--- config.mk ---
export PLATFORM = asap7
export DESIGN_NAME = alu_writeback_stage
export DESIGN_NICKNAME = d
export VERILOG_FILES = /design/src/rtl/alu_writeback_stage.sv
export SDC_FILE = /design/constraint.sdc
export NUM_CORES = 1
export LEC_CHECK = 0
export BUFFER_PORTS_ARGS = -buffer_cell BUFx4_ASAP7_75t_R
export CAP_MARGIN = 30
export CORE_ASPECT_RATIO = 0.75
export CORE_MARGIN = 2
export CORE_UTILIZATION = 45
export CORNER = WC
export CTS_CLUSTER_DIAMETER = 20
export CTS_CLUSTER_SIZE = 30
export DETAILED_ROUTE_END_ITERATION = 10
export PLACE_DENSITY_LB_ADDON = 0.3
export SLEW_MARGIN = 20
export SYNTH_ARGS = -nofsm -noshare
export SYNTH_HDL_FRONTEND = slang
export SYNTH_SLANG_ARGS = --single-unit
--- constraint.sdc ---
# times in ps, capacitances in fF
create_clock -name clk -period 1160 [get_ports clk]
set_input_delay 58 -clock clk [delete_from_list [all_inputs] [get_ports clk]]
set_output_delay 58 -clock clk [all_outputs]
set_load 0.5 [all_outputs]
--- src/rtl/alu_writeback_stage.sv ---
// alu_writeback_stage
// Captures ALU results into a 2-entry skid buffer and retires them in order
// to the register-file write port. It also keeps the architectural NZCV
// flags and evaluates branch conditions against those flags.
// Only retired entries ever touch the flags. Buffered entries are invisible
// to the branch unit until they retire.
module alu_writeback_stage #(
    parameter int DATA_W = 16,
    parameter int RD_W   = 3,
    parameter int CNT_W  = 16
) (
    input  logic              clk,
    input  logic              rst_n,
    input  logic              in_valid,
    output logic              in_ready,
    input  logic [DATA_W-1:0] in_result,
    input  logic              in_zero,
    input  logic              in_overflow,
    input  logic              in_carry,
    input  logic [RD_W-1:0]   in_rd,
    input  logic              in_wr_en,
    input  logic              in_flag_en,
    input  logic              out_ready,
    output logic              wb_valid,
    output logic              wb_we,
    output logic [RD_W-1:0]   wb_rd,
    output logic [DATA_W-1:0] wb_data,
    output logic [3:0]        flags,
    input  logic [2:0]        cond_sel,
    output logic              cond_true,
    output logic [CNT_W-1:0]  retire_cnt
);

    typedef struct packed {
        logic [DATA_W-1:0] result;
        logic              zero;
        logic              overflow;
        logic              carry;
        logic [RD_W-1:0]   rd;
        logic              wr_en;
        logic              flag_en;
    } entry_t;

    typedef enum logic [1:0] {
        EMPTY = 2'd0,
        ONE   = 2'd1,
        FULL  = 2'd2
    } state_t;

    state_t             state_reg, state_next;
    entry_t             slot_reg  [2];
    entry_t             slot_next [2];
    entry_t             incoming;
    entry_t             head;
    logic               wr_idx;
    logic               in_ready_reg;
    logic [3:0]         flags_reg, flags_next;
    logic [CNT_W-1:0]   retire_cnt_reg;
    logic               accept;
    logic               retire;

    // Handshake terms. Slot 0 is always the head.
    assign head     = slot_reg[0];
    assign wb_valid = (state_reg != EMPTY);
    assign accept   = in_valid & in_ready_reg;
    assign retire   = wb_valid & out_ready;

    assign in_ready   = in_ready_reg;
    assign wb_we      = retire & head.wr_en;
    assign wb_rd      = head.rd;
    assign wb_data    = head.result;
    assign flags      = flags_reg;
    assign retire_cnt = retire_cnt_reg;

    // Pack the ALU outputs into a buffer entry.
    always_comb begin
        incoming          = '0;
        incoming.result   = in_result;
        incoming.zero     = in_zero;
        incoming.overflow = in_overflow;
        incoming.carry    = in_carry;
        incoming.rd       = in_rd;
        incoming.wr_en    = in_wr_en;
        incoming.flag_en  = in_flag_en;
    end

    // Occupancy FSM next-state logic.
    always_comb begin
        state_next = state_reg;
        case (state_reg)
            EMPTY: begin
                if (accept) state_next = ONE;
            end
            ONE: begin
                if (accept && !retire)      state_next = FULL;
                else if (!accept && retire) state_next = EMPTY;
            end
            FULL: begin
                if (retire) state_next = ONE;
            end
            default: state_next = EMPTY;
        endcase
    end

    // Slot update. A retire shifts the second entry into the head and
    // clears the vacated slot, so the empty outputs read as zero. An
    // accepted entry then lands in the first free slot after that shift.
    always_comb begin
        slot_next[0] = slot_reg[0];
        slot_next[1] = slot_reg[1];
        wr_idx       = 1'b0;
        if (retire) begin
            slot_next[0] = slot_reg[1];
            slot_next[1] = '0;
        end
        if (state_reg == ONE && !retire) begin
            wr_idx = 1'b1;
        end
        if (accept) begin
            if (wr_idx) slot_next[1] = incoming;
            else        slot_next[0] = incoming;
        end
    end

    // The flags change only when an entry that carries flag_en retires.
    always_comb begin
        flags_next = flags_reg;
        if (retire && head.flag_en) begin
            flags_next = {head.result[DATA_W-1], head.zero, head.carry, head.overflow};
        end
    end

    // Branch condition evaluated on the architectural flags {N,Z,C,V}.
    always_comb begin
        cond_true = 1'b1;
        case (cond_sel)
            3'd0: cond_true = 1'b1;
            3'd1: cond_true = flags_reg[2];
            3'd2: cond_true = ~flags_reg[2];
            3'd3: cond_true = flags_reg[1];
            3'd4: cond_true = ~flags_reg[1];
            3'd5: cond_true = flags_reg[3];
            3'd6: cond_true = flags_reg[0];
            3'd7: cond_true = flags_reg[3] ~^ flags_reg[0];
            default: cond_true = 1'b1;
        endcase
    end

    // State, storage, flags and the counter. Reset drops everything in flight.
    // in_ready is registered from the next occupancy.
    always_ff @(posedge clk or negedge rst_n) begin
        if (!rst_n) begin
            state_reg      <= EMPTY;
            slot_reg[0]    <= '0;
            slot_reg[1]    <= '0;
            in_ready_reg   <= 1'b0;
            flags_reg      <= 4'b0000;
            retire_cnt_reg <= '0;
        end else begin
            state_reg    <= state_next;
            slot_reg[0]  <= slot_next[0];
            slot_reg[1]  <= slot_next[1];
            in_ready_reg <= (state_next != FULL);
            flags_reg    <= flags_next;
            if (retire) begin
                retire_cnt_reg <= retire_cnt_reg + CNT_W'(1);
            end
        end
    end

endmodule
==> flow_metrics.py, run 1 <==
metrics = {
    "synth": {
        "synth_cell_types": 25,
        "synthTopCellsByArea": "DFFASRHQNx1 (49%), OAI21x1 (5.8%), OA21x2 (5.2%)",
        "yosysWarnings": 1,
        "synth_ff_type": "DFFASRHQNx1",
        "async_flop_share_pct": 100,
        "syn_inst": 373,
        "avgSynthCellArea_sq_um": 0.146,
        "ys_ff_latch": 71,
        "yosysMostFrequentCell": "DFFASRHQNx1",
        "synth_area_sq_um": 54.5,
        "yosys.area.top_type_share_pct": 49.4,
        "synth_top_cell_by_area": "DFFASRHQNx1",
        "seq_area_frac_synth_pct": 49.4,
        "synth_commonest_cells": "DFFASRHQNx1 (71), INVx1 (46), BUFx2 (34), AND2x2 (30)",
    },
    "critical_path": {
        "worstSetupEndpointType": "output pin",
        "path_max_fanout": 28,
        "cp_data_arrival_time_ps": 510,
        "path_class": "reg -> out",
        "required_ps": 1102,
        "path_cells": "AND2x2, INVx2, NAND2x1, NOR2x1, BUFx4",
        "rr_worst_depth": 6,
        "slowest_stage": "NAND2x1",
        "startpoint_type": "flip-flop",
        "slowest_delay_ps": 112,
    },
    "placement": {
        "portBuffers": 73,
        "dp_slack_ps": 619,
        "post-dp-hpwl_um": 780,
        "globalplace.congestion": 0.527,
        "placed_area_sq_um": 64.2,
    },
    "timing": {
        "relSlewSlack_pct": 29.0,
        "period_share_pct": 49.0,
        "hold_violations": 0,
        "setup-tns-final_ps": 0,
        "fmax_ghz": 1.76,
        "finalCriticalPeriod_ps": 568,
        "worstMarginPinSlew_ps": 227,
        "fin_skew_ps": 6.61,
        "rsz0062_at_grt": "false",
        "slew_viol_final": 0,
        "setup_violations": 0,
        "fin_ws_ps": 592,
    },
    "pwr": {
        "power_density_nw_per_um2": 4200,
        "sw_frac_of_total_pct": 33.4,
        "power.total_mw": 0.281,
        "pwr-share-clk_pct": 14.5,
        "internal_power_mw": 0.186,
        "p_leak_nw": 646,
        "power.switching_mw": 0.0937,
        "power_frac_comb_pct": 45.2,
        "irDropWorstVdd_uv": 1110,
        "seq_power_share_pct": 40.3,
    },
    "clocking": {
        "clk_pin_slew_worst_paths_ps": 36,
        "cts_tree": "done",
        "root_buffer": "BUFx4",
        "cts_buffer_depth": 2,
        "clock_latency_ps": 92,
        "cts_inserted_buffers": 9,
        "cts_resized": 0,
        "htreeDepth": 3,
        "clkSinkCount": 71,
    },
    "layout": {
        "final_nets": 526,
        "fin_util_pct": 57.6,
        "fillCellCount": 622,
        "antenna_cells": 0,
        "areaGrowthSynthToFinish_pct": 22.6,
        "stdcell_area_sq_um": 66.8,
        "largest_reg_flops": 24,
        "drive_gt1_share_pct": 35.4,
    },
    "run": {
        "maxCapViolations": 0,
    },
    "worst_hold_path": {
        "holdPathStages": 2,
        "worstHoldPathType": "in -> reg",
    },
    "detailed_routing": {
        "drtIter0Drc": 104,
        "ant_nets": 0,
        "wl_per_cell_um": 1.92,
        "routed-via-count": 3722,
        "drt-total-wl_um": 1090,
        "vias_per_cell": 6.55,
        "drcViolationCount": 0,
        "dr.pass1.iters": 4,
    },
    "floorplanning": {
        "rows": 34,
        "core_sq_um": 116,
        "chipHeight_um": 13.5,
        "die_area_sq_um": 226,
        "start_util_pct": 47.0,
        "die_width_um": 16.7,
        "ioPinCount": 74,
    },
    "grt": {
        "grt_pass1_vias": 3418,
        "grt_max_degree": 72,
        "grt_pass1_wl_um": 1740,
        "grt_remaining_overflow": 0,
        "grtUsageTotal_pct": 5.94,
    },
    "status": {
        "outcome": "finished clean",
    },
}
[worst max-delay path, delay by kind of cell (launching register included)]
kind	cells	cell delay [ps]
AND/OR/NAND/NOR	3	199
flip-flops	1	108
buffers and inverters	2	107
[final timing paths]
path,startpoint,endpoint,slack (ps)
max,state_reg[0]$_DFF_PN0_,wb_we,592
min,in_result[12],slot_reg[20]$_DFF_PN0_,9
max reg2reg,state_reg[0]$_DFF_PN0_,wb_rd[0]$_DFF_PN0_,614
min reg2reg,retire_cnt[15]$_DFFE_PN0P_,retire_cnt[15]$_DFFE_PN0P_,102
max in group asynchronous,rst_n,retire_cnt[3]$_DFFE_PN0P_,1103
min in group asynchronous,rst_n,retire_cnt[13]$_DFFE_PN0P_,22
[placed cells by master, fill, tap and decap left out, types with 2 or more instances in the layout]
master / count
XNOR2x2: 10
OR4x2: 6
AOI21x1: 24
INVx1: 46
OA21x2: 28
OR4x1: 2
XNOR2x1: 6
OR5x1: 2
DFFASRHQNx1: 71
TIEHIx1: 71
OAI21x1: 27
AND3x1: 26
OR2x2: 3
BUFx2: 6
INVx3: 4
OR3x1: 9
NOR2x1: 3
AO21x1: 27
BUFx10: 3
BUFx4: 82
AND2x2: 30
NAND2x1: 7
BUFx16f: 2
[cells by family after synthesis]
kind of cell           synth area share [%]
buffers and inverters                  9.52
AO/OA/AOI/OAI                          21.2
flip-flops                             49.4
XOR/XNOR                               5.16
other                                0.0803
AND/OR/NAND/NOR                        14.6
[stage by stage]
stage,std cells,hold WS (ps)
2_1_floorplan,443,29.8
3_3_place_gp,548,101
3_5_place_dp,548,103
4_1_cts,564,6.47
5_1_grt,568,1.15
6_report,568,8.79
[area by class of cell]
| cell class | count | area [sq um] | share of cell area, % |
|---|---|---|---|
| Clock buffer | 12 | 1.53 | 2.29 |
| Tie cell | 71 | 3.11 | 4.65 |
| Clock inverter | 4 | 0.292 | 0.437 |
| Multi-Input combinational cell | 214 | 22.4 | 33.5 |
| Timing Repair Buffer | 81 | 8.53 | 12.8 |
| Inverter | 47 | 2.07 | 3.10 |
| Tap cell | 68 | 1.98 | 2.97 |
| Sequential cell | 71 | 26.9 | 40.3 |
[per-layer routing]
| metal | track usage (%) | vias up | wire length [um] |
|---|---|---|---|
| M2 | 13.2 | 2061 | 410 |
| M5 | 1.99 | 0 | 51 |
| M4 | 2.55 | 58 | 107 |
| M1 | - | 1366 | - |
| M3 | 11.3 | 237 | 520 |
| M7 | 0 | - | 0 |
| M6 | 0 | 0 | 0 |
[power by group through the flow]
stage | sequential (mW) | combinational [mW] | clock, mW
2_1_floorplan | 0.111 | 0.0986 | 0
3_3_place_gp | 0.114 | 0.126 | 0
3_5_place_dp | 0.115 | 0.128 | 0
4_1_cts | 0.113 | 0.128 | 0.0410
5_1_grt | 0.115 | 0.135 | 0.0428
6_report | 0.113 | 0.127 | 0.0406
[repair_timing]
action                                 in CTS  in global routing
setup buffers                               0                  0
endpoints found under the hold margin       0                  8
hold buffers                                0                  2
Note: power is estimated with default switching activity, not from simulation.
==> inputs of run 2 (changes only) <==
--- a/config.mk
+++ b/config.mk
@@ -5,6 +5,7 @@
 export SDC_FILE = /design/constraint.sdc
 export NUM_CORES = 1
 export LEC_CHECK = 0
+export ABC_AREA = 1
 export BUFFER_PORTS_ARGS = -buffer_cell BUFx4_ASAP7_75t_R
 export CAP_MARGIN = 30
 export CORE_ASPECT_RATIO = 0.75
==> constraint.sdc (replaced) <==
# times in ps, capacitances in fF
create_clock -name clk -period 511 [get_ports clk]
set_input_delay 25.55 -clock clk [delete_from_list [all_inputs] [get_ports clk]]
set_output_delay 25.55 -clock clk [all_outputs]
set_load 0.5 [all_outputs]
==> flow_metrics.py, run 2 <==
metrics = {
    "status": {
        "outcome": "finished clean",
    },
    "floorplanning": {
        "core_sq_um": 145,
        "chipHeight_um": 14.6,
        "ioPinCount": 74,
        "die_area_sq_um": 267,
        "rows": 38,
        "die_width_um": 18.2,
        "start_util_pct": 47.0,
    },
    "synth": {
        "synth_top_cell_by_area": "DFFASRHQNx1",
        "synth_area_sq_um": 68.0,
        "synth-xor-area-share_pct": 2.12,
        "yosys.area_share.simple_pct": 39.1,
        "synth_comb_area_leader": "simple AND/OR/NAND/NOR gates",
        "synth_ff_type": "DFFASRHQNx1",
        "seq_area_frac_synth_pct": 39.6,
        "synth_compound_area_share_pct": 7.07,
        "synthTopCellsByArea": "DFFASRHQNx1 (40%), NAND2x1 (15%), NOR2x1 (9.5%)",
        "avgSynthCellArea_sq_um": 0.129,
        "yosysMostFrequentCell": "NAND2x1",
        "async_flop_share_pct": 100,
        "synth_commonest_cells": "NAND2x1 (119), INVx1 (102), NOR2x1 (74), DFFASRHQNx1 (71)",
        "syn_inst": 527,
        "ys_ff_latch": 71,
        "synthAdderAreaFrac_pct": 0.193,
        "yosys.area.top_type_share_pct": 39.6,
        "synth_cell_types": 25,
        "yosysWarnings": 1,
    },
    "timing": {
        "rsz0062_at_grt": "false",
        "setup_violations": 0,
        "worstMarginPinSlew_ps": 194,
        "period_share_pct": 87.3,
        "relSlewSlack_pct": 39.4,
        "fmax_ghz": 2.24,
        "slew_viol_final": 0,
        "hold_violations": 0,
        "fin_skew_ps": 6.50,
        "setup-tns-final_ps": 0,
        "finalCriticalPeriod_ps": 446,
    },
    "layout": {
        "fin_util_pct": 58.4,
        "drive_gt1_share_pct": 28.0,
        "antenna_cells": 0,
        "instances_no_fill": 790,
        "final_nets": 740,
        "final_common_cell": "NAND2x1",
        "fillCellCount": 757,
        "areaGrowthSynthToFinish_pct": 24.2,
        "mostFrequentLayoutCells": "NAND2x1 (119), INVx1 (102), BUFx4 (82)",
        "stdcell_area_sq_um": 84.5,
        "largest_reg_flops": 24,
    },
    "grt": {
        "grtUsagem4_pct": 2.52,
        "grt_remaining_overflow": 0,
        "grtUsageTotal_pct": 6.07,
        "grt_pass1_wl_um": 2080,
        "grt_pass1_vias": 4273,
        "grt_use_m2_pct": 13.3,
        "use_m3_pct": 12.0,
        "grt_max_degree": 65,
        "top_usage_layer": "M2",
    },
    "pwr": {
        "p_leak_nw": 845,
        "power_density_nw_per_um2": 7260,
        "power.total_mw": 0.613,
        "irDropWorstVdd_uv": 2040,
    },
    "detailed_routing": {
        "drcViolationCount": 0,
        "drtIter0Drc": 72,
        "wl_per_cell_um": 1.62,
        "dr.pass1.iters": 3,
        "ant_nets": 0,
        "routed-via-count": 4601,
        "drt-total-wl_um": 1280,
        "vias_per_cell": 5.82,
    },
    "clocking": {
        "cts_inserted_buffers": 9,
        "clock_latency_ps": 95,
        "cts_buffer_depth": 2,
        "cts_resized": 0,
        "root_buffer": "BUFx4",
        "htreeDepth": 3,
        "cts_tree": "done",
        "clkSinkCount": 71,
        "clk_pin_slew_worst_paths_ps": 35,
    },
    "placement": {
        "placed_area_sq_um": 78.3,
        "post-dp-hpwl_um": 931,
        "portBuffers": 73,
        "place_inst": 720,
        "globalplace.congestion": 0.535,
    },
    "critical_path": {
        "startpoint_type": "flip-flop",
        "cp_data_arrival_time_ps": 511,
        "path_class": "reg -> reg",
        "path_max_fanout": 11,
        "required_ps": 576,
        "worstSetupEndpointType": "flip-flop",
    },
    "worst_hold_path": {
        "worstHoldPathType": "in -> async",
    },
    "run": {
        "maxCapViolations": 0,
    },
}
-- run 2: final timing paths --
check	start	endpoint	slack (ps)	cells past startpoint
max reg2reg	state_reg[1]$_DFF_PN0_	flags[2]$_DFFE_PN0P_	65	6
min in group clk	out_ready	retire_cnt[1]$_DFFE_PN0P_	22	4
max	state_reg[1]$_DFF_PN0_	flags[2]$_DFFE_PN0P_	65	6
min reg2reg	retire_cnt[5]$_DFFE_PN0P_	retire_cnt[5]$_DFFE_PN0P_	91	1
max in group asynchronous	rst_n	slot_reg[9]$_DFF_PN0_	354	6
min	rst_n	wb_rd[0]$_DFF_PN0_	6	4
-- run 2: worst max-delay path: stages (launching register included) --
cell	delay, ps
DFFASRHQNx1	127
NAND2x2	43
AND2x2	70
BUFx3	67
NAND2x1	56
NOR2x1	24
AO21x1	28
-- run 2: power breakdown --
group          switching, mW  internal, mW
Sequential            0.0254         0.185
Combinational          0.173         0.137
Clock                 0.0470        0.0442
Total                  0.245         0.367
-- run 2: layer usage --
metal | wire, um | vias up
M1 | - | 1819
M2 | 479 | 2490
M3 | 620 | 237
M4 | 132 | 55
M5 | 48 | 0
M6 | 0 | 0
M7 | 0 | -
-- run 2: kinds of logic (layout without fill, tap and decap cells) --
family | Yosys count | in the layout
xor gates and xnor gates | 9 | 9
adders and majority gates | 1 | 1
buffers and inverters | 142 | 259
DFF | 71 | 71
other | 1 | 71
AOI/OAI and AO/OA | 41 | 41
and+or+nand+nor | 262 | 262
-- run 2: layout make-up --
| type | instances | area, sq um | area share [%] |
|---|---|---|---|
| Tap cell | 76 | 2.22 | 2.62 |
| Clock buffer | 12 | 1.47 | 1.74 |
| Inverter | 103 | 4.52 | 5.35 |
| Tie cell | 71 | 3.11 | 3.68 |
| Sequential cell | 71 | 26.9 | 31.9 |
| Clock inverter | 4 | 0.321 | 0.380 |
| Timing Repair Buffer | 140 | 12.9 | 15.3 |
| Multi-Input combinational cell | 313 | 33.0 | 39.1 |
-- run 2: timing repair --
action,in CTS,in global routing
hold endpoints to repair,89,21
setup buffers,0,0
hold buffers,48,4
-- run 2: per-stage QoR --
step	hold slack (ps)	setup slack [ps]
finish	6.15	64.7
global route	0.815	37.4
CTS	0.190	61.9
detailed placement	77.0	70.2
global placement	76.2	79.4
floorplan	-2.70	109
==> inputs of run 3 (changes only) <==
--- a/config.mk
+++ b/config.mk
@@ -15,8 +15,8 @@
 export CTS_CLUSTER_DIAMETER = 20
 export CTS_CLUSTER_SIZE = 30
 export DETAILED_ROUTE_END_ITERATION = 10
-export PLACE_DENSITY_LB_ADDON = 0.3
-export SLEW_MARGIN = 20
+export PLACE_DENSITY = 0.77
+export SLEW_MARGIN = 25
 export SYNTH_ARGS = -nofsm -noshare
 export SYNTH_HDL_FRONTEND = slang
 export SYNTH_SLANG_ARGS = --single-unit
==> flow_metrics.py, run 3 (synthesis results as in run 2) <==
metrics = {
    "timing": {
        "setup_violations": 0,
        "worstMarginPinSlew_ps": 220,
        "fin_skew_ps": 5.85,
        "finalCriticalPeriod_ps": 488,
        "relSlewSlack_pct": 31.2,
        "setup-tns-final_ps": 0,
        "slew_viol_final": 0,
        "period_share_pct": 95.6,
        "hold_violations": 0,
        "fmax_ghz": 2.05,
        "rsz0062_at_grt": "false",
    },
    "critical_path": {
        "worstSetupEndpointType": "output pin",
        "critPathBufInv": 2,
        "slowest_stage": "DFFASRHQNx1",
        "slowest_delay_ps": 122,
        "path_cells": "NAND2x2, NAND2x1, BUFx4f, NOR2x1, BUFx4",
        "cp_data_arrival_time_ps": 463,
        "path_max_fanout": 19,
        "path_class": "reg -> out",
        "critPathTopFamily": "flip-flops",
        "rr_startpoint": "state_reg[1]$_DFF_PN0_",
        "required_ps": 485,
        "startpoint_type": "flip-flop",
        "startpoint": "state_reg[1]$_DFF_PN0_",
    },
    "clocking": {
        "cts_tree": "done",
        "cts_buffer_depth": 2,
        "cts_inserted_buffers": 9,
        "root_buffer": "BUFx4",
        "clkSinkCount": 71,
        "htreeDepth": 3,
        "clk_pin_slew_worst_paths_ps": 35,
        "clock_latency_ps": 93,
    },
    "placement": {
        "globalplace.congestion": 0.540,
        "placed_area_sq_um": 78.4,
        "portBuffers": 73,
        "post-dp-hpwl_um": 968,
    },
    "floorplanning": {
        "die_width_um": 18.2,
        "die_area_sq_um": 267,
        "rows": 38,
        "chipHeight_um": 14.6,
        "core_sq_um": 145,
        "start_util_pct": 47.0,
        "ioPinCount": 74,
    },
    "status": {
        "outcome": "finished clean",
    },
    "detailed_routing": {
        "dr_wl_m3_um": 655,
        "wl_m2_um": 491,
        "ant_nets": 0,
        "drtIter0Drc": 103,
        "wl_per_cell_um": 1.69,
        "vias_per_cell": 5.78,
        "wl_m4_um": 144,
        "drt-total-wl_um": 1340,
        "routed-via-count": 4576,
        "drcViolationCount": 0,
        "dr.pass1.iters": 3,
    },
    "pwr": {
        "power_frac_comb_pct": 50.2,
        "pwr-share-clk_pct": 15.9,
        "power_density_nw_per_um2": 7340,
        "sw_frac_of_total_pct": 39.4,
        "p_leak_nw": 855,
        "power.switching_mw": 0.246,
        "irDropWorstVdd_uv": 2150,
        "seq_power_share_pct": 33.9,
        "internal_power_mw": 0.377,
    },
    "layout": {
        "antenna_cells": 0,
        "largest_reg_flops": 24,
        "drive_gt1_share_pct": 28.2,
        "fillCellCount": 785,
        "areaGrowthSynthToFinish_pct": 24.8,
        "stdcell_area_sq_um": 84.9,
        "final_common_cell": "NAND2x1",
        "mostFrequentLayoutCells": "NAND2x1 (119), INVx1 (102), BUFx4 (82)",
        "final_nets": 742,
    },
    "grt": {
        "grt_max_degree": 63,
        "grt_remaining_overflow": 0,
        "grt_pass1_vias": 4436,
        "grtUsageTotal_pct": 6.25,
        "grt_pass1_wl_um": 2140,
    },
    "worst_hold_path": {
        "worstHoldPathType": "in -> async",
    },
    "run": {
        "maxCapViolations": 0,
    },
}
run 3: cell count changes in the layout (fill, tap and decap cells not counted):
| cell | delta |
|---|---|
| INVx4 | -1 |
| BUFx10 | +3 |
| BUFx2 | +2 |
| BUFx8 | -2 |
| BUFx5 | +1 |
| BUFx3 | -3 |
| BUFx6f | +1 |
| BUFx4f | +1 |
run 3: repair_timing:
action,CTS,global route
setup buffers,0,0
endpoints found under the hold margin,87,16
gates resized for setup,0,2
hold buffers,48,6
setup endpoints to repair,0,1
run 3: power by group through the flow:
stage          combinational (mW)  sequential, mW  clock [mW]
2_1_floorplan               0.247           0.212           0
3_3_place_gp                0.306           0.214           0
3_5_place_dp                0.309           0.215           0
4_1_cts                     0.315           0.212       0.101
5_1_grt                     0.332           0.214       0.105
6_report                    0.313           0.211      0.0989
run 3: layer usage:
layer / share of wire (%) / global-route usage [%]
M5: 3.4 / 1.68
M3: 49 / 12.7
M6: 0 / 0
M2: 37 / 13.4
M7: 0 / 0
M4: 11 / 2.72
run 3: worst min-delay path, delay by kind of cell:
family / cells / cell delay, ps
buffers and inverters: 5 / 133
run 3: stage by stage:
step	cells	hold slack [ps]	total power, mW	worst slack [ps]	util [%]
global placement	720	76.3	0.520	65.1	54.2
global route	792	16.6	0.651	1.48	58.7
finish	792	22.7	0.623	22.7	58.7
detailed placement	720	76.9	0.524	56.4	54.2
floorplan	597	-2.70	0.459	109	-
CTS	784	0.0967	0.628	13.2	58.0
run 3: final cells by class:
| type | count | area, sq um | area share (%) |
|---|---|---|---|
| multi-input combinational | 313 | 33.0 | 38.9 |
| tie | 71 | 3.11 | 3.66 |
| tap | 76 | 2.22 | 2.61 |
| sequential | 71 | 26.9 | 31.7 |
| clock inverter | 3 | 0.233 | 0.275 |
| clock buffer | 13 | 1.74 | 2.04 |
| timing repair buffer | 142 | 13.2 | 15.5 |
| inverter | 103 | 4.52 | 5.32 |
run 3: worst paths after layout:
kind / end / slack [ps] / cells after the start
max in group asynchronous: retire_cnt[8]$_DFFE_PN0P_ / 339 / 7
worst min-delay path: head[6]$_DFF_PN0_ / 23 / 5
worst max-delay path: wb_we / 23 / 5
worst max register to register: wb_data[1]$_DFF_PN0_ / 51 / 5
worst min register to register: retire_cnt[1]$_DFFE_PN0P_ / 92 / 1
min in group clk: retire_cnt[1]$_DFFE_PN0P_ / 23 / 4
